File: src/rtl/reference_change_timestamper.sv
`default_nettype none
// ============================================================================
// Module   : reference_change_timestamper
// Brief    : Samples an observed value every clock edge and queues a
//            {cycle, value} token whenever it changes (plus one
//            initialization token at timestamp 0 after reset). Tokens drain
//            through a small FIFO over a ready/valid port.
// Revision : 1.0 - initial release
// ============================================================================
module reference_change_timestamper #(
  parameter int DATA_WIDTH = 8,
  parameter int TIME_WIDTH = 32,
  parameter int FIFO_DEPTH = 4
) (
  input  logic                             clock,
  input  logic                             reset,
  input  logic [DATA_WIDTH-1:0]            d,
  output logic                             out_valid,
  input  logic                             out_ready,
  output logic [TIME_WIDTH-1:0]            out_time,
  output logic [DATA_WIDTH-1:0]            out_data,
  output logic                             overflow,
  output logic [$clog2(FIFO_DEPTH+1)-1:0]  count
);

  localparam int PTR_W = $clog2(FIFO_DEPTH);
  localparam int CNT_W = $clog2(FIFO_DEPTH + 1);
  localparam logic [CNT_W-1:0] DEPTH_C = CNT_W'(FIFO_DEPTH);

  // Token storage; no reset needed because reads are gated by occupancy.
  logic [TIME_WIDTH-1:0] mem_time_q [FIFO_DEPTH];
  logic [DATA_WIDTH-1:0] mem_data_q [FIFO_DEPTH];

  logic [TIME_WIDTH-1:0] cycle_q, cycle_d;
  logic                  primed_q, primed_d;
  logic [DATA_WIDTH-1:0] last_q, last_d;
  logic [PTR_W-1:0]      wr_ptr_q, wr_ptr_d;
  logic [PTR_W-1:0]      rd_ptr_q, rd_ptr_d;
  logic [CNT_W-1:0]      count_q, count_d;
  logic                  overflow_q, overflow_d;

  logic event_w;
  logic pop_w;
  logic push_w;
  logic drop_w;

  // Event detection and FIFO handshake decisions for the current edge.
  always_comb begin
    event_w = !primed_q || (d != last_q);
    pop_w   = (count_q != '0) && out_ready;
    // A same-edge pop frees a slot, so a full FIFO can still accept.
    push_w  = event_w && ((count_q < DEPTH_C) || pop_w);
    drop_w  = event_w && !push_w;
  end

  // Next-state values for counter, change tracker, pointers and flags.
  always_comb begin
    cycle_d    = cycle_q + TIME_WIDTH'(1);
    primed_d   = 1'b1;
    // last follows d even when a token is dropped, so a value lost to
    // overflow does not retrigger on the following edges.
    last_d     = event_w ? d : last_q;
    wr_ptr_d   = push_w ? wr_ptr_q + PTR_W'(1) : wr_ptr_q;
    rd_ptr_d   = pop_w  ? rd_ptr_q + PTR_W'(1) : rd_ptr_q;
    overflow_d = overflow_q || drop_w;
    count_d    = count_q;
    case ({push_w, pop_w})
      2'b10:   count_d = count_q + CNT_W'(1);
      2'b01:   count_d = count_q - CNT_W'(1);
      default: count_d = count_q;
    endcase
  end

  // Control state register with asynchronous active-low clear.
  always_ff @(posedge clock or negedge reset) begin
    if (!reset) begin
      cycle_q    <= '0;
      primed_q   <= 1'b0;
      last_q     <= '0;
      wr_ptr_q   <= '0;
      rd_ptr_q   <= '0;
      count_q    <= '0;
      overflow_q <= 1'b0;
    end else begin
      cycle_q    <= cycle_d;
      primed_q   <= primed_d;
      last_q     <= last_d;
      wr_ptr_q   <= wr_ptr_d;
      rd_ptr_q   <= rd_ptr_d;
      count_q    <= count_d;
      overflow_q <= overflow_d;
    end
  end

  // Token write: timestamp is the pre-edge counter value.
  always_ff @(posedge clock) begin
    if (push_w) begin
      mem_time_q[wr_ptr_q] <= cycle_q;
      mem_data_q[wr_ptr_q] <= d;
    end
  end

  // Head of FIFO presented combinationally; reads zero when empty.
  always_comb begin
    out_valid = (count_q != '0);
    out_time  = out_valid ? mem_time_q[rd_ptr_q] : '0;
    out_data  = out_valid ? mem_data_q[rd_ptr_q] : '0;
    overflow  = overflow_q;
    count     = count_q;
  end

endmodule
`default_nettype wire

File: config.mk
export PLATFORM = asap7
export DESIGN_NAME = reference_change_timestamper
export DESIGN_NICKNAME = d
export VERILOG_FILES = /design/src/rtl/reference_change_timestamper.sv
export SDC_FILE = /design/constraint.sdc
export NUM_CORES = 1
export LEC_CHECK = 0
export BUFFER_PORTS_ARGS = -buffer_cell BUFx4_ASAP7_75t_R
export CAP_MARGIN = 20
export CELL_PAD_IN_SITES_DETAIL_PLACEMENT = 1
export CELL_PAD_IN_SITES_GLOBAL_PLACEMENT = 1
export CORE_MARGIN = 1.2
export CORE_UTILIZATION = 50
export CORNER = WC
export CTS_CLUSTER_DIAMETER = 25
export DETAILED_ROUTE_END_ITERATION = 10
export GPL_TIMING_DRIVEN = 0
export PLACE_DENSITY = 0.79
export SYNTH_ARGS = -nofsm -noshare
export SYNTH_HDL_FRONTEND = slang
export SYNTH_SLANG_ARGS = --single-unit
export TNS_END_PERCENT = 20
File: constraint.sdc
# times in ps, capacitances in fF
create_clock -name clock -period 714 [get_ports clock]
set_input_delay 107.1 -clock clock [delete_from_list [all_inputs] [get_ports clock]]
set_output_delay 107.1 -clock clock [all_outputs]
set_load 0.5 [all_outputs]
File: asap7_excerpts/config.mk
# From asap7/config.mk (excerpt)
# The design's config.mk overrides what is set with ?=.
export DONT_USE_CELLS          = *x1p*_ASAP7* *xp*_ASAP7*
export DONT_USE_CELLS          += SDF* ICG*
export PLACE_DENSITY ?= 0.60
export MIN_ROUTING_LAYER       ?= M2
export MIN_CLK_ROUTING_LAYER   ?= M4
export MAX_ROUTING_LAYER       ?= M7
File: asap7_excerpts/tech.lef
# From asap7/lef/asap7_tech_1x_201209.lef (excerpt)
LAYER M1
  TYPE ROUTING ;
  DIRECTION VERTICAL ;
  PITCH 0.036 ;
  WIDTH 0.018 ;
END M1
LAYER M2
  TYPE ROUTING ;
  DIRECTION HORIZONTAL ;
  WIDTH 0.018 ;
  PITCH 0.045 0.036 ;
END M2
LAYER M3
  TYPE ROUTING ;
  DIRECTION VERTICAL ;
  PITCH 0.036 ;
  WIDTH 0.018 ;
END M3
LAYER M4
  TYPE ROUTING ;
  DIRECTION HORIZONTAL ;
  PITCH 0.048 ;
  WIDTH 0.024 ;
END M4
LAYER M5
  TYPE ROUTING ;
  DIRECTION VERTICAL ;
  PITCH 0.048 ;
  WIDTH 0.024 ;
END M5
LAYER M6
  TYPE ROUTING ;
  DIRECTION HORIZONTAL ;
  PITCH 0.064 ;
  WIDTH 0.032 ;
END M6
LAYER M7
  TYPE ROUTING ;
  DIRECTION VERTICAL ;
  PITCH 0.064 ;
  WIDTH 0.032 ;
  TYPE ROUTING ;
  DIRECTION VERTICAL ;
END M7
# From asap7/lef/asap7sc7p5t_28_R_1x_220121a.lef (excerpt)
SITE asap7sc7p5t
  CLASS CORE ;
  SIZE 0.054 BY 0.270 ;
END asap7sc7p5t
File: asap7_excerpts/setRC.tcl
# From asap7/setRC.tcl (excerpt)
# kohm/um and fF/um, for estimates until the routed wires are extracted.
set_layer_rc -layer M2 -resistance 4.62311E-02 -capacitance 1.84542E-01
set_layer_rc -layer M3 -resistance 3.63251E-02 -capacitance 1.53955E-01
set_layer_rc -layer M4 -resistance 2.03083E-02 -capacitance 1.89434E-01
set_layer_rc -layer M5 -resistance 1.93005E-02 -capacitance 1.71593E-01
set_layer_rc -layer M6 -resistance 1.18619E-02 -capacitance 1.76146E-01
set_layer_rc -layer M7 -resistance 1.25311E-02 -capacitance 1.47030E-01
set_wire_rc -signal -resistance 3.23151E-02 -capacitance 1.73323E-01
set_wire_rc -clock -resistance 5.13971E-02 -capacitance 1.44549E-01
File: asap7_excerpts/cells.lib
/* Parts of the Liberty data used for synthesis and timing (excerpt, values as in the source).
   Cells: for some kinds of gate, the type with the most total area after synthesis (run 1). It also
   covers part of the worst setup path after synthesis (run 1). Delay tables are given for some arcs
   of that path, cut to the rows and columns near its slews and loads. Of an arc's conditions, only
   those that set its delay on the path are kept. Further tables are examples, with their first few
   index points only. All files have the units and conditions of the first. Other cells, attributes
   and tables are omitted. */
/* asap7/lib/NLDM/asap7sc7p5t_AO_RVT_SS_nldm_211120.lib.gz */
library (asap7sc7p5t_AO_RVT_SS_nldm_211120) {
  delay_model : table_lookup;
  capacitive_load_unit (1,ff);
  leakage_power_unit : "1pW";
  time_unit : "1ps";
  voltage_unit : "1V";
  nom_temperature : 100;
  nom_voltage : 0.63;
  operating_conditions (PVT_0P63V_100C) {
    process : 1;
    temperature : 100;
    voltage : 0.63;
  }
  cell (AOI21x1_ASAP7_75t_R) {
    area : 0.11664;
    leakage_power () {
      value : 1808.77;
    }
    pin (Y) {
      direction : output;
      function : "(!A1 * !B) + (!A2 * !B)";
      max_capacitance : 23.04;
    }
    pin (A1) {
      direction : input;
      capacitance : 1.02945;
      rise_capacitance : 1.02081;
      fall_capacitance : 1.02945;
    }
    pin (A2) {
      direction : input;
      capacitance : 0.885352;
      rise_capacitance : 0.885352;
      fall_capacitance : 0.883103;
    }
    pin (B) {
      direction : input;
      capacitance : 1.06635;
      rise_capacitance : 1.06635;
      fall_capacitance : 1.06424;
    }
  }
}
/* asap7/lib/NLDM/asap7sc7p5t_INVBUF_RVT_SS_nldm_220122.lib.gz */
library (asap7sc7p5t_INVBUF_RVT_SS_nldm_211120) {
  lu_table_template (delay_template_7x7_x1) {
    variable_1 : input_net_transition;
    variable_2 : total_output_net_capacitance;
  }
  cell (BUFx6f_ASAP7_75t_R) {
    area : 0.1458;
    pin (Y) {
      direction : output;
      function : "A";
      max_capacitance : 184.32;
      timing () {
        related_pin : "A";
        timing_sense : positive_unate;
        timing_type : combinational;
        cell_fall (delay_template_7x7_x1) {
          index_1 ("20, 40, 80");
          index_2 ("2.88, 5.76, 11.52");
          values ( \
            "28.8082, 32.1925, 37.8381", \
            "35.6888, 39.0962, 44.7122", \
            "45.8207, 49.4843, 55.4354" \
          );
        }
      }
    }
    pin (A) {
      direction : input;
      capacitance : 1.11924;
      rise_capacitance : 1.11924;
      fall_capacitance : 1.11802;
    }
  }
}
/* asap7/lib/NLDM/asap7sc7p5t_OA_RVT_SS_nldm_211120.lib.gz */
library (asap7sc7p5t_OA_RVT_SS_nldm_211120) {
  cell (OA211x2_ASAP7_75t_R) {
    area : 0.11664;
    leakage_power () {
      value : 2244.72;
    }
    pin (Y) {
      direction : output;
      function : "(A1 * B * C) + (A2 * B * C)";
      max_capacitance : 92.16;
    }
    pin (A1) {
      direction : input;
      capacitance : 0.452518;
      rise_capacitance : 0.450054;
      fall_capacitance : 0.452518;
    }
    pin (A2) {
      direction : input;
      capacitance : 0.481403;
      rise_capacitance : 0.481403;
      fall_capacitance : 0.480953;
    }
    pin (B) {
      direction : input;
      capacitance : 0.364942;
      rise_capacitance : 0.364942;
      fall_capacitance : 0.359935;
    }
    pin (C) {
      direction : input;
      capacitance : 0.375156;
      rise_capacitance : 0.375156;
      fall_capacitance : 0.368269;
    }
  }
}
/* asap7/lib/NLDM/asap7sc7p5t_SEQ_RVT_SS_nldm_220123.lib */
library (asap7sc7p5t_SEQ_RVT_SS_nldm_220123) {
  lu_table_template (delay_template_7x7) {
    variable_1 : input_net_transition;
    variable_2 : total_output_net_capacitance;
  }
  power_lut_template (passive_power_template_7x1) {
    variable_1 : input_transition_time;
  }
  cell (DFFASRHQNx1_ASAP7_75t_R) {
    area : 0.37908;
    pin (QN) {
      direction : output;
      function : "IQN";
      max_capacitance : 46.08;
      timing () {
        related_pin : "CLK";
        timing_sense : non_unate;
        timing_type : rising_edge;
        cell_fall (delay_template_7x7) {
          index_1 ("5, 10, 20");
          index_2 ("1.44, 2.88");
          values ( \
            "89.6984, 103.894", \
            "91.5516, 105.75", \
            "95.2297, 109.433" \
          );
        }
      }
    }
    pin (CLK) {
      direction : input;
      capacitance : 0.433982;
      rise_capacitance : 0.433982;
      fall_capacitance : 0.433396;
    }
    pin (D) {
      direction : input;
      capacitance : 0.527811;
      rise_capacitance : 0.527811;
      fall_capacitance : 0.521693;
    }
    pin (RESETN) {
      direction : input;
      capacitance : 0.704025;
      rise_capacitance : 0.704025;
      fall_capacitance : 0.701066;
    }
    pin (SETN) {
      direction : input;
      capacitance : 1.02641;
      rise_capacitance : 1.02641;
      fall_capacitance : 1.0259;
    }
    ff (IQN,IQNN) {
      clear : "!SETN";
      clocked_on : "CLK";
      next_state : "!D";
      preset : "!RESETN";
    }
  }
  cell (DFFHQNx1_ASAP7_75t_R) {
    area : 0.2916;
    leakage_power () {
      value : 3148.24;
    }
    pin (QN) {
      direction : output;
      function : "IQN";
      max_capacitance : 46.08;
    }
    pin (CLK) {
      direction : input;
      capacitance : 0.446638;
      rise_capacitance : 0.446567;
      fall_capacitance : 0.446638;
      internal_power () {
        when : "(!D * !QN)";
        fall_power (passive_power_template_7x1) {
          index_1 ("5, 10");
          values ( \
            "0.451302, 0.449199" \
          );
        }
      }
    }
    pin (D) {
      direction : input;
      capacitance : 0.524726;
      rise_capacitance : 0.524726;
      fall_capacitance : 0.518657;
    }
    ff (IQN,IQNN) {
      clocked_on : "CLK";
      next_state : "!D";
    }
  }
}
/* asap7/lib/NLDM/asap7sc7p5t_SIMPLE_RVT_SS_nldm_211120.lib.gz */
library (asap7sc7p5t_SIMPLE_RVT_SS_nldm_211120) {
  lu_table_template (delay_template_7x7_x1) {
    variable_1 : input_net_transition;
    variable_2 : total_output_net_capacitance;
  }
  cell (AND3x1_ASAP7_75t_R) {
    area : 0.08748;
    leakage_power () {
      value : 1507.8;
    }
    pin (Y) {
      direction : output;
      function : "(A * B * C)";
      max_capacitance : 46.08;
    }
    pin (A) {
      direction : input;
      capacitance : 0.548668;
      rise_capacitance : 0.547046;
      fall_capacitance : 0.548668;
    }
    pin (B) {
      direction : input;
      capacitance : 0.511133;
      rise_capacitance : 0.511133;
      fall_capacitance : 0.501984;
    }
    pin (C) {
      direction : input;
      capacitance : 0.510343;
      rise_capacitance : 0.510343;
      fall_capacitance : 0.499426;
    }
  }
  cell (NAND2x1_ASAP7_75t_R) {
    area : 0.08748;
    leakage_power () {
      value : 1019.9;
    }
    pin (Y) {
      direction : output;
      function : "(!A) + (!B)";
      max_capacitance : 46.08;
    }
    pin (A) {
      direction : input;
      capacitance : 0.924899;
      rise_capacitance : 0.924899;
      fall_capacitance : 0.89242;
    }
    pin (B) {
      direction : input;
      capacitance : 0.924444;
      rise_capacitance : 0.924352;
      fall_capacitance : 0.924444;
    }
  }
  cell (OR3x1_ASAP7_75t_R) {
    area : 0.08748;
    pin (Y) {
      direction : output;
      function : "(A) + (B) + (C)";
      max_capacitance : 46.08;
      timing () {
        related_pin : "C";
        timing_sense : positive_unate;
        timing_type : combinational;
        cell_fall (delay_template_7x7_x1) {
          index_1 ("5, 10, 20, 40");
          index_2 ("0.72, 1.44");
          values ( \
            "43.1336, 48.6578", \
            "44.2832, 49.8127", \
            "46.2898, 51.8108", \
            "49.9615, 55.4759" \
          );
        }
      }
    }
    pin (A) {
      direction : input;
      capacitance : 0.549179;
      rise_capacitance : 0.549179;
      fall_capacitance : 0.548439;
    }
    pin (B) {
      direction : input;
      capacitance : 0.510903;
      rise_capacitance : 0.504309;
      fall_capacitance : 0.510903;
    }
    pin (C) {
      direction : input;
      capacitance : 0.511424;
      rise_capacitance : 0.50249;
      fall_capacitance : 0.511424;
    }
  }
  cell (OR4x2_ASAP7_75t_R) {
    area : 0.11664;
    pin (Y) {
      direction : output;
      function : "(A) + (B) + (C) + (D)";
      max_capacitance : 92.16;
      timing () {
        related_pin : "C";
        timing_sense : positive_unate;
        timing_type : combinational;
        cell_fall (delay_template_7x7_x1) {
          index_1 ("40, 80");
          index_2 ("2.88, 5.76");
          values ( \
            "83.1875, 94.6419", \
            "90.0424, 101.42" \
          );
        }
      }
    }
    pin (A) {
      direction : input;
      capacitance : 0.552405;
      rise_capacitance : 0.552405;
      fall_capacitance : 0.549539;
    }
    pin (B) {
      direction : input;
      capacitance : 0.507768;
      rise_capacitance : 0.502004;
      fall_capacitance : 0.507768;
    }
    pin (C) {
      direction : input;
      capacitance : 0.505396;
      rise_capacitance : 0.498599;
      fall_capacitance : 0.505396;
    }
    pin (D) {
      direction : input;
      capacitance : 0.523285;
      rise_capacitance : 0.51394;
      fall_capacitance : 0.523285;
    }
  }
  cell (OR5x2_ASAP7_75t_R) {
    area : 0.13122;
    pin (Y) {
      direction : output;
      function : "(A) + (B) + (C) + (D) + (E)";
      max_capacitance : 92.16;
      timing () {
        related_pin : "D";
        timing_sense : positive_unate;
        timing_type : combinational;
        cell_fall (delay_template_7x7_x1) {
          index_1 ("5, 10, 20, 40, 80");
          index_2 ("1.44, 2.88, 5.76");
          values ( \
            "85.4688, 93.5867, 106.211", \
            "86.6821, 94.8134, 107.386", \
            "88.6876, 96.8144, 109.426", \
            "91.9698, 100.117, 112.712", \
            "97.7525, 105.874, 118.489" \
          );
        }
      }
    }
    pin (A) {
      direction : input;
      capacitance : 0.482378;
      rise_capacitance : 0.482378;
      fall_capacitance : 0.475361;
    }
    pin (B) {
      direction : input;
      capacitance : 0.432073;
      rise_capacitance : 0.428502;
      fall_capacitance : 0.432073;
    }
    pin (C) {
      direction : input;
      capacitance : 0.430421;
      rise_capacitance : 0.424835;
      fall_capacitance : 0.430421;
    }
    pin (D) {
      direction : input;
      capacitance : 0.432765;
      rise_capacitance : 0.425255;
      fall_capacitance : 0.432765;
    }
    pin (E) {
      direction : input;
      capacitance : 0.470521;
      rise_capacitance : 0.460639;
      fall_capacitance : 0.470521;
    }
  }
  cell (XOR2x2_ASAP7_75t_R) {
    area : 0.16038;
    pin (Y) {
      direction : output;
      function : "(A * !B) + (!A * B)";
      max_capacitance : 92.16;
      timing () {
        related_pin : "B";
        timing_sense : negative_unate;
        timing_type : combinational;
        when : "A";
        cell_rise (delay_template_7x7_x1) {
          index_1 ("10, 20, 40");
          index_2 ("1.44, 2.88");
          values ( \
            "49.7618, 55.7399", \
            "53.2917, 59.2748", \
            "59.9333, 65.8999" \
          );
        }
      }
    }
    pin (A) {
      direction : input;
      capacitance : 0.847255;
      rise_capacitance : 0.783507;
      fall_capacitance : 0.847255;
    }
    pin (B) {
      direction : input;
      capacitance : 0.901156;
      rise_capacitance : 0.901156;
      fall_capacitance : 0.893152;
    }
  }
}
* Yosys cells after proc, flatten, opt, wreduce, memory -nomap -nowiden *
Memories as Yosys holds them, arrays and structs flattened.
Index checks and enable logic that the tools add are counted.

word-level totals
  register bits after elaboration = 49
  output and inout bits = 45
  bits of input ports = 11
  word-level logic and storage cells = 33
  memories kept = 2
  bits in writable memories = 160

memories
  name        depth  width  read ports  clocked after Yosys merged registers in  write ports  line  source
  mem_time_q  4      32     1           0                                        1            31    logic [TIME_WIDTH-1:0] mem_time_q [FIFO_DEPTH];
  mem_data_q  4      8      1           0                                        1            32    logic [DATA_WIDTH-1:0] mem_data_q [FIFO_DEPTH];

cells by class
  $add $sub $neg = 5
  magnitude comparators = 1
  eq/ne operators = 3
  muxes and demuxes = 5
  reductions and logical operators = 10

operator list
  kind                   number
  $add 32x1->32 const B  1
  $mux 32                1
  $mux 8                 1
  $ne 8x8->1             1
  $pmux 3 s2             1
  $add 2x1->2 const B    2
  $add 3x1->3 const B    1
  $logic_and 1x1->1      3
  $logic_or 1x1->1       3
  $lt 3x3->1 const B     1
  $reduce_bool 3->1      1
  $sub 3x1->3 const B    1
  $eq 2x1->1 const B     1
  $eq 2x2->1 const B     1
  $logic_not 1->1        2
  $mux 1                 2
  $reduce_bool 2->1      1

* Longest topological paths before layout *
Gate-level depths: netlist (run 1).

  word-level depth = 7
  depth in mapped cells = 8
  mapped depth without buffers = 5

* Worst setup path before layout (run 1) *
No wires, ideal clock.

  path kind = register to register
  from = reg cycle_q[0]
  to = reg cycle_q[25]
  arrival time = 550.8 ps
  buffers on the path = 2
  path slack = 128.7 ps
  required time = 679.4 ps
  library setup time = 34.6 ps
  stages on the path, launching flop included = 8
  clock period less this slack = 585.3 ps
  cells stage by stage = DFFASRHQNx1 -> BUFx6f -> OR5x2 -> OR5x2 -> OR4x2 -> BUFx6f -> OR3x1 -> XOR2x2

between the ends
  longest elaborated chain between the ends = 1

ends and longest elaborated chain
  element                 line  source
  from (decl)             34    logic [TIME_WIDTH-1:0] cycle_q, cycle_d;
  from (signal assigned)  85    cycle_q <= cycle_d;
  $add 32x1->32           58    cycle_d = cycle_q + TIME_WIDTH'(1);
  named net cycle_d[25]   34

The timed path passes the listed nets, and every way through them passes these cells.
A chain may end at the register's enable or synchronous reset.

* Final worst setup path (run 1) *
  from = reg count_q[0] (netlist: count[0])
  to = out out_time[17]

between the ends
  longest elaborated chain between the ends = 2

ends and longest elaborated chain
  element                 line  source
  from (decl)             39    logic [CNT_W-1:0] count_q, count_d;
  from (signal assigned)  90    count_q <= count_d;
  $reduce_bool 3->1       105   out_valid = (count_q != '0);
  $mux 32                 106   out_time = out_valid ? mem_time_q[rd_ptr_q] : '0;
  to (decl)               20    output logic [TIME_WIDTH-1:0] out_time,

Every way passes these cells.

* The excerpt's cells in the synthesized netlist (run 1) *
instances and area
  cell                           number  area (um^2)
  DFFHQNx1                       160     46.656
  DFFASRHQNx1                    49      18.575
  AOI21x1                        130     15.163
  AND3x1                         163     14.259
  OA211x2                        81      9.448
  NAND2x1                        86      7.523
  XOR2x2                         21      3.368
  OR3x1                          15      1.312
  OR4x2                          5       0.583
  BUFx6f                         3       0.437
  OR5x2                          3       0.394
  types not in the excerpt (24)  347     26.798
  total                          1063    144.517

* Worst setup path after synthesis (run 1), arc by arc *
No wires, ideal clock.

launch
  path kind = register to register
  launch clock arrival = 0.0 ps

arc by arc
  cell         timing arc  edges         slew at the input (ps)  fanout  output load (fF)  cell delay (ps)
  DFFASRHQNx1  CLK to QN   rise to fall  0.0                     2       1.64              89.8
  BUFx6f       A to Y      fall to fall  47.0                    8       4.90              39.9
  OR5x2        D to Y      fall to fall  16.7                    4       2.71              95.2
  OR5x2        D to Y      fall to fall  40.4                    6       3.74              103.9
  OR4x2        C to Y      fall to fall  46.0                    5       3.18              85.4
  BUFx6f       A to Y      fall to fall  37.9                    10      6.76              39.3
  OR3x1        C to Y      fall to fall  19.2                    1       0.89              47.4
  XOR2x2       B to Y      fall to rise  20.7                    1       0.53              49.7

at the end point
  arrival time = 550.8 ps
  required time = 679.4 ps
  path slack = 128.7 ps

==> results.sh, run 1 <==
export IMPL_place_inst=1290
export IMPL_netlist_instances=1063
export IMPL_cp_common_cell="BUFx2"
export IMPL_rows=62
export IMPL_layout_common_cells="AND3x1 (163), DFFHQNx1 (160), AOI21x1 (130)"
export IMPL_status="completed"
export IMPL_dp_slack_ps=83.46
export IMPL_vias=9915
export IMPL_p_switching_w=0.0005289
export IMPL_post_route_drc_count=0
export IMPL_syn_to_final_growth_pct=12.21
export IMPL_drt_first_pass_iters=4
export IMPL_die_x_um=19.40
export IMPL_cts_tree="built"
export IMPL_wl_per_cell_um=2.439
export IMPL_worstPathArrival_ps=543
export IMPL_fin_tns_setup_ps=0
export IMPL_ys_types=35
export IMPL_grt_pass1_wl_um=5078
export IMPL_clk_path_buf_depth=3
export IMPL_p_per_area_nw_per_um2=9507
export IMPL_m4_usage=0.01924
export IMPL_placed_area_um2=155.8
export IMPL_holdWs_ps=11.68
export IMPL_tightest_slew_ps=216.3
export IMPL_rsz0062_at_grt="false"
export IMPL_cp_slowest_cell="DFFASRHQNx1"
export IMPL_grt_util_m3=0.2160
export IMPL_cts_buffers_inserted=26
export IMPL_die_y_um=19.40
export IMPL_p_comb_frac=0.497
export IMPL_seqPwrFrac=0.361
export IMPL_grt_ovfl_total=0
export IMPL_max_stage_delay_ps=81
export IMPL_track_usage=0.1034
export IMPL_nFillCells=2013
export IMPL_worstPathCellList="BUFx2 -> INVx1 -> OR3x1 -> BUFx2 -> BUFx2 -> OA21x2 -> BUFx4"
export IMPL_clock_sinks=209
export IMPL_cts_setup_buffers=0
export IMPL_crit_required_ps=607
export IMPL_clk_pin_slew_ps=24
export IMPL_post_route_min_period_ps=650.1
export IMPL_grt_pass1_vias=9374
export IMPL_synth_seq_area_share=0.4514
export IMPL_p_leak_nw=1780
export IMPL_stdcell_count=1338
export IMPL_post_route_cell_area_um2=162.2
export IMPL_maxCapViolations=0
export IMPL_gp_congestion=0.5606
export IMPL_skew_ps=12.15
export IMPL_start_util=0.5091
export IMPL_cp_end_kind="output pin"
export IMPL_m2_usage=0.2501
export IMPL_peakVddDrop_mv=3.519
export IMPL_fmaxAchievable_ghz=1.538
export IMPL_finalHoldViolations=0
export IMPL_finalSetupViolCount=0
export IMPL_core_area_um2=283.8
export IMPL_drv_slew=0
export IMPL_portBuffers=54
export IMPL_cts_root_buffer="BUFx4"
export IMPL_swShare=0.3430
export IMPL_h_tree_depth=1
export IMPL_relSlewSlack=0.3241
export IMPL_ys_ff_latch=209
export IMPL_clk_latency_ps=143
export IMPL_path_max_fanout=10
export IMPL_setup_ws_ps=63.93
export IMPL_critPathKind="flip-flop to output pin"
export IMPL_n_antenna_cell=0
export IMPL_vias_per_cell=7.410
export IMPL_drive_above_1_share=0.3196
export IMPL_power_internal_w=0.001011
export IMPL_postCtsHoldBufs=1
export IMPL_startpoint_type="flip-flop"
export IMPL_hold_path_class="input pin to flip-flop"
export IMPL_top_usage_layer="M2"
export IMPL_routed_wl_um=3263
export IMPL_drtIter0Drc=190
export IMPL_postRouteAntennaNets=0
export IMPL_post_cts_resized=0
export IMPL_grt_max_degree=50
export IMPL_yosys_warnings=1
export IMPL_hpwlAfterDp_um=2254
export IMPL_avgSynthCellArea_um2=0.1360
export IMPL_layout_commonest_cell="AND3x1"
export IMPL_num_io_pins=56
export IMPL_die_area_um2=376.4
export IMPL_pwr_share_clk=0.142
export IMPL_synthesis_area_um2=144.5
export IMPL_nNetsFinal=1206
export IMPL_fin_crit_sh=0.9105
[cells by family after synthesis]
kind of cell / Yosys count / synth area share
compound gates: 301 / 0.2337
flops: 209 / 0.4514
xor+xnor: 30 / 0.03339
simple gates: 313 / 0.1936
other cells: 1 / 0.0003027
buf+inv: 209 / 0.08767
[per-stage QoR]
stage | total power (W) | util
2_1_floorplan | 0.001138 | -
3_3_place_gp | 0.001324 | 0.5488
3_5_place_dp | 0.001336 | 0.5488
4_1_cts | 0.001549 | 0.5713
5_1_grt | 0.001604 | 0.5713
6_report | 0.001542 | 0.5713
[power groups by stage]
stage                     logic, W  registers (W)  clock network (W)
after floorplan           0.000581       0.000557                  0
after global placement    0.000759       0.000564                  0
after detailed placement  0.000769       0.000567                  0
after CTS                 0.000771       0.000558           0.000220
after global routing      0.000808       0.000565           0.000231
final                     0.000766       0.000557           0.000219
[flip-flops by register name, indices dropped and copies added, names as in the netlist]
register and cells:
last_q 8, mem_data_q 32, mem_time_q 128, overflow 1, cycle_q 32, wr_ptr_q 2
count 3, rd_ptr_q 2, primed_q 1
[synth_stat cells]
cell           n  area, um^2
AND2x2        14       1.225
AND3x1       163       14.26
AND4x1         3      0.3062
AND5x1         1      0.1166
AO21x1        32       2.799
AO221x1        3      0.4374
AO22x1         1      0.1312
AOI211x1       2      0.3499
AOI21x1      130       15.16
BUFx2         94       6.853
BUFx4          1      0.1021
BUFx5          4      0.4666
BUFx6f         3      0.4374
BUFx8          1      0.1750
DFFASRHQNx1   49       18.57
DFFHQNx1     160       46.66
INVx1        106       4.636
NAND2x1       86       7.523
NOR2x1         6      0.5249
NOR3x1         1      0.1604
OA211x2       81       9.448
OA21x2        43       4.389
OAI21x1        9       1.050
OR2x2          6      0.5249
OR2x4          1      0.1166
OR3x1         15       1.312
OR3x2          1      0.1021
OR4x1          7      0.7144
OR4x2          5      0.5832
OR5x1          1      0.1166
OR5x2          3      0.3937
TIEHIx1        1     0.04374
XNOR2x2        8       1.283
XOR2x1         1      0.1750
XOR2x2        21       3.368
[final cells by class]
cell class / instances / area, um^2 / area share
Buffer: 103 / 8.034 / 0.04954
Clock buffer: 47 / 6.299 / 0.03884
Inverter: 106 / 4.636 / 0.02859
Multi-Input combinational cell: 644 / 66.57 / 0.4105
Sequential cell: 209 / 65.23 / 0.4023
Tap cell: 124 / 3.616 / 0.02230
Tie cell: 50 / 2.187 / 0.01349
Timing Repair Buffer: 55 / 5.584 / 0.03444
[worst paths after layout]
path / from / to / slack [ps] / cells after the start
max in group asynchronous: reset / cycle_q[3]$_DFF_PN0_ / 627 / 2
worst max-delay path: count[0]$_DFFE_PN0P_ / out_time[17] / 64 / 7
worst min-delay path: d[5] / last_q[5]$_DFFE_PN0P_ / 12 / 2
worst max register to register: cycle_q[0]$_DFF_PN0_ / cycle_q[31]$_DFF_PN0_ / 69 / 7
worst min register to register: cycle_q[0]$_DFF_PN0_ / cycle_q[0]$_DFF_PN0_ / 76 / 0
min in group asynchronous: reset / cycle_q[24]$_DFF_PN0_ / 14 / 2
[critical path, delay by kind of cell, from the launching register on]
family          cells  cell delay (ps)
compound gates      1               39
buf+inv             5              224
flops               1               81
simple gates        1               47
[layer usage]
layer,vias up,routed length [um],part of all wire
M2,5575,1323,0.41
M5,0,55,0.017
M7,-,0,0
M4,58,246,0.075
M3,458,1637,0.50
M1,3824,-,-
M6,0,0,0
No activity file was read; power rests on OpenSTA's default activity.
==> inputs of run 2 (changes only) <==
ABC_AREA = 1   (was default)
==> results.sh, run 2 <==
export IMPL_clk_path_buf_depth=3
export IMPL_netlist_instances=1020
export IMPL_clock_sinks=209
export IMPL_clk_latency_ps=142
export IMPL_skew_ps=10.86
export IMPL_avgSynthCellArea_um2=0.1412
export IMPL_finalHoldViolations=0
export IMPL_grt_pass1_vias=9110
export IMPL_relSlewSlack=0.3374
export IMPL_rows=62
export IMPL_layout_commonest_cell="OAI21x1"
export IMPL_die_x_um=19.37
export IMPL_drive_above_1_share=0.1969
export IMPL_rsz0062_at_grt="false"
export IMPL_h_tree_depth=1
export IMPL_m4WireLength_um=211
export IMPL_core_area_um2=282.9
export IMPL_startpoint_type="flip-flop"
export IMPL_hold_path_class="input pin to asynchronous set/reset pin"
export IMPL_worstPathArrival_ps=551
export IMPL_startpoint="rd_ptr_q[1]$_DFFE_PN0P_"
export IMPL_fmaxAchievable_ghz=1.519
export IMPL_path_max_fanout=10
export IMPL_drtIter0Drc=166
export IMPL_routed_wl_um=3081
export IMPL_cts_root_buffer="BUFx4"
export IMPL_synth_area_leaders="DFFHQNx1 (32%), OAI21x1 (13%), DFFASRHQNx1 (13%)"
export IMPL_critPathKind="flip-flop to output pin"
export IMPL_finalSetupViolCount=0
export IMPL_routed_wl_m3_um=1586
export IMPL_synthArstFlopShare=0.2344
export IMPL_cts_tree="built"
export IMPL_reg_top3="mem_time_q (128), cycle_q (32), mem_data_q (32)"
export IMPL_drv_slew=0
export IMPL_r2r_setup_slack_ps=166
export IMPL_synthesis_area_um2=144.0
export IMPL_layout_common_cells="OAI21x1 (165), AO21x1 (164), DFFHQNx1 (160)"
export IMPL_drt_first_pass_iters=2
export IMPL_synth_top_flop_cell="DFFHQNx1"
export IMPL_holdWs_ps=10.40
export IMPL_maxCapViolations=0
export IMPL_fin_tns_setup_ps=0
export IMPL_cp_endpoint="out_time[18]"
export IMPL_yosys_warnings=1
export IMPL_synth_top_area_frac=0.3240
export IMPL_start_util=0.5090
export IMPL_hpwlAfterDp_um=2130
export IMPL_yosysMostFrequentCell="OAI21x1"
export IMPL_p_leak_nw=1949
export IMPL_post_cts_resized=0
export IMPL_post_route_min_period_ps=658.1
export IMPL_crit_required_ps=607
export IMPL_wl_per_cell_um=2.385
export IMPL_die_area_um2=375.2
export IMPL_reg2reg_to="mem_time_q[2][24]$_DFFE_PP_"
export IMPL_cp_end_kind="output pin"
export IMPL_largest_reg_flops=128
export IMPL_largest_register="mem_time_q"
export IMPL_track_usage=0.1001
export IMPL_grt_pass1_wl_um=4744
export IMPL_r2r_start="last_q[3]$_DFFE_PN0P_"
export IMPL_syn_to_final_growth_pct=12.09
export IMPL_fin_crit_sh=0.9218
export IMPL_grt_ovfl_total=0
export IMPL_n_antenna_cell=0
export IMPL_reg2regPathDepth=8
export IMPL_grt_max_degree=50
export IMPL_synth_seq_area_share=0.4530
export IMPL_nNetsFinal=1159
export IMPL_cts_buffers_inserted=27
export IMPL_synthTopCellsByCount="OAI21x1 (165), AO21x1 (164), DFFHQNx1 (160)"
export IMPL_portBuffers=47
export IMPL_status="completed"
export IMPL_vias_per_cell=7.248
export IMPL_num_io_pins=56
export IMPL_vias=9364
export IMPL_gp_congestion=0.5541
export IMPL_post_route_drc_count=0
export IMPL_p_per_area_nw_per_um2=6500
export IMPL_ys_ff_latch=209
export IMPL_postRouteAntennaNets=0
export IMPL_ys_types=27
export IMPL_yosysTopAreaCell="DFFHQNx1"
export IMPL_clk_pin_slew_ps=23
export IMPL_tightest_slew_ps=212.0
export IMPL_die_y_um=19.37
export IMPL_peakVddDrop_mv=2.971
export IMPL_drt_m2_wl_um=1218
==> run 2: cells by family (layout without fill, tap and decap cells) <==
kind of cell | count (synthesis) | in the layout | share of synthesized area
AND/OR/NAND/NOR | 259 | 259 | 0.1654
flip-flops | 209 | 209 | 0.4530
buffers and inverters | 132 | 231 | 0.06338
AO/OA/AOI/OAI | 382 | 382 | 0.2765
other | 1 | 50 | 0.0003037
XOR/XNOR | 37 | 37 | 0.04141
==> run 2: through the flow <==
stage                     utilization   power, W  setup WS (ps)  instances  cell area [um^2]
final                          0.5705   0.001049          55.86       1292             161.4
after global routing           0.5705   0.001087          31.01       1292             161.4
after global placement         0.5463  0.0008305          140.2       1240             154.6
after detailed placement       0.5463  0.0008359          135.7       1240             154.6
after floorplan                     -  0.0006891          200.1       1069             146.2
after CTS                      0.5697   0.001056          56.24       1289             161.2
==> run 2: per-layer routing <==
metal / vias up / part of all wire / track usage
M2: 5365 / 0.40 / 0.2302
M3: 335 / 0.51 / 0.2175
M6: 0 / 0 / 0
M4: 73 / 0.068 / 0.02038
M7: - / 0 / 0
M5: 0 / 0.021 / 0.01677
M1: 3591 / - / -
==> run 2: timing repair <==
item,CTS,global route
setup buffers,0,0
hold endpoints to repair,0,3
hold buffers,0,3
==> run 2: area by class of cell <==
class	count	area (um^2)
repair buffers	50	5.016
well taps	124	3.616
plain buffers	83	6.984
inverters	49	2.143
tie cells	50	2.187
multi-input cells	678	69.60
clock inverters	4	0.3208
fillers	1949	121.5
flip-flops and latches	209	65.23
clock buffers	45	6.313
==> run 2: where the power goes <==
part | switching, W | internal, W
registers | 0.0000330 | 0.000334
logic | 0.000225 | 0.000229
clock network | 0.0000986 | 0.000127
==> run 2: worst max-delay path: stages, from the launching register on <==
cell and delay [ps]:
DFFASRHQNx1 85, BUFx2 53, INVx1 60, BUFx2 76, AO21x1 40, AO21x1 27, AOI21x1 18, BUFx4 48
==> run 2: worst min path at each step <==
| stage | to | cells past startpoint |
|---|---|---|
| 2_1_floorplan | mem_time_q[0][0]$_DFFE_PP_ | 1 |
| 3_3_place_gp | mem_time_q[1][19]$_DFFE_PP_ | 1 |
| 3_5_place_dp | mem_data_q[0][7]$_DFFE_PP_ | 1 |
| 4_1_cts | last_q[2]$_DFFE_PN0P_ | 2 |
| 5_1_grt | last_q[5]$_DFFE_PN0P_ | 2 |
| 6_report | cycle_q[15]$_DFF_PN0_ | 1 |
==> inputs of run 3 (changes only) <==
TNS_END_PERCENT = 30   (was 20)
clock period = 610 ps   (was 714 ps; I/O delays follow)
==> results.sh, run 3 (synthesized netlist as in run 2, its figures left out) <==
export IMPL_status="completed"
export IMPL_critPathKind="flip-flop to output pin"
export IMPL_cp_slowest_cell="DFFASRHQNx1"
export IMPL_relSlewSlack=0.3354
export IMPL_layout_commonest_cell="OAI21x1"
export IMPL_rsz0062_at_grt="true"
export IMPL_clk_pin_slew_ps=24
export IMPL_portBuffers=47
export IMPL_peakVddDrop_mv=3.448
export IMPL_max_stage_delay_ps=108
export IMPL_start_util=0.5090
export IMPL_path_max_fanout=10
export IMPL_holdWs_ps=10.50
export IMPL_cp_top_family="buffers and inverters"
export IMPL_drtIter0Drc=151
export IMPL_drt_first_pass_iters=2
export IMPL_power_w=0.001233
export IMPL_maxCapViolations=0
export IMPL_postRouteAntennaNets=0
export IMPL_largest_register="mem_time_q"
export IMPL_worstPathCellList="AND3x1 -> BUFx2 -> BUFx3 -> AOI21x1 -> BUFx4"
export IMPL_grt_pass1_vias=9143
export IMPL_gp_congestion=0.5541
export IMPL_vias=9427
export IMPL_setup_ws_ps=21.40
export IMPL_die_x_um=19.37
export IMPL_die_y_um=19.37
export IMPL_finalHoldViolations=0
export IMPL_startpoint_type="flip-flop"
export IMPL_reg_top3="mem_time_q (128), cycle_q (32), mem_data_q (32)"
export IMPL_m4WireLength_um=221
export IMPL_p_per_area_nw_per_um2=7606
export IMPL_vias_per_cell=7.257
export IMPL_routed_wl_um=3095
export IMPL_core_area_um2=282.9
export IMPL_cts_buffers_inserted=27
export IMPL_routed_wl_m3_um=1598
export IMPL_hpwlAfterDp_um=2130
export IMPL_drv_slew=0
export IMPL_dp_slack_ps=47.30
export IMPL_grt_pass1_wl_um=4759
export IMPL_finalSetupViolCount=0
export IMPL_syn_to_final_growth_pct=12.56
export IMPL_clock_sinks=209
export IMPL_grt_max_degree=50
export IMPL_track_usage=0.1004
export IMPL_skew_ps=11.50
export IMPL_cts_tree="built"
export IMPL_n_antenna_cell=0
export IMPL_worstPathArrival_ps=497
export IMPL_drt_m2_wl_um=1213
export IMPL_tightest_slew_ps=212.7
export IMPL_post_route_drc_count=0
export IMPL_drive_above_1_share=0.2034
export IMPL_die_area_um2=375.2
export IMPL_hold_path_class="input pin to flip-flop"
export IMPL_layout_common_cells="OAI21x1 (165), AO21x1 (164), DFFHQNx1 (160)"
export IMPL_path_buf_inv=3
export IMPL_clk_path_buf_depth=3
export IMPL_fin_crit_sh=0.9649
export IMPL_cp_end_kind="output pin"
export IMPL_nNetsFinal=1166
export IMPL_h_tree_depth=1
export IMPL_grt_ovfl_total=0
export IMPL_crit_required_ps=519
export IMPL_num_io_pins=56
export IMPL_rows=62
export IMPL_clk_latency_ps=142
export IMPL_p_leak_nw=1964
export IMPL_wl_per_cell_um=2.383
export IMPL_post_route_min_period_ps=588.6
export IMPL_largest_reg_flops=128
export IMPL_fmaxAchievable_ghz=1.699
export IMPL_cts_root_buffer="BUFx4"
==> run 3: cell count changes in the layout (fill, tap and decap cells not counted) <==
| cell | delta |
|---|---|
| BUFx3 | +9 |
| BUFx2 | -2 |
| INVx1 | -2 |
| INVx2 | +1 |
| INVx3 | +1 |
==> run 3: worst paths after layout <==
check | start | depth (start not counted) | slack (ps) | to
setup / recovery | count[0]$_DFFE_PN0P_ | 5 | 21 | out_time[28]
hold / removal | d[6] | 2 | 11 | last_q[6]$_DFFE_PN0P_
setup reg to reg | last_q[3]$_DFFE_PN0P_ | 8 | 61 | mem_time_q[2][24]$_DFFE_PP_
hold reg to reg | mem_data_q[0][7]$_DFFE_PP_ | 1 | 75 | mem_data_q[0][7]$_DFFE_PP_
max in group asynchronous | reset | 2 | 541 | last_q[1]$_DFFE_PN0P_
min in group asynchronous | reset | 2 | 17 | cycle_q[21]$_DFF_PN0_
==> run 3: cell type report <==
cell class	instances	area, um^2
Fill cell	1952	120.8
Multi-Input combinational cell	678	69.60
Sequential cell	209	65.23
Buffer	83	7.100
Clock buffer	45	6.313
Timing Repair Buffer	57	5.540
Tap cell	124	3.616
Inverter	49	2.187
Tie cell	50	2.187
Clock inverter	4	0.3208
==> run 3: per-stage QoR <==
stage	cell area, um^2	util	setup TNS, ps	std cells
6_report	162.1	0.5729	0	1299
5_1_grt	162.1	0.5729	-6.925	1299
4_1_cts	161.8	0.5718	-21.15	1296
3_5_place_dp	154.6	0.5463	0	1240
3_3_place_gp	154.6	0.5463	0	1240
2_1_floorplan	146.2	-	0	1069
==> run 3: worst reg2reg max path: cells and delay by family, from the launching register on <==
| family | cells | stage delay (ps) |
|---|---|---|
| buf+inv | 3 | 133 |
| compound gates | 2 | 120 |
| simple gates | 2 | 108 |
| flops | 1 | 110 |
| xor+xnor | 1 | 49 |
==> run 3: repair_timing <==
item	in CTS	in global routing
hold buffers	7	1
resized for setup	6	5
endpoints found under the setup margin	40	40
endpoints found under the hold margin	74	1
setup buffers	0	2
==> run 3: per-layer routing <==
metal / track usage / vias up / share of wire
M7: 0 / - / 0
M6: 0 / 0 / 0
M5: 0.01677 / 0 / 0.020
M4: 0.02027 / 70 / 0.071
M3: 0.2184 / 339 / 0.52
M2: 0.2306 / 5413 / 0.39
M1: - / 3605 / -
==> run 3: report_power, final <==
group	leakage (nW)	switching, W	total (W)	internal, W
Sequential	534	0.0000380	0.000430	0.000391
Clock	117	0.000116	0.000265	0.000149
Combinational	1310	0.000266	0.000539	0.000271
Total	1960	0.000420	0.00123	0.000811
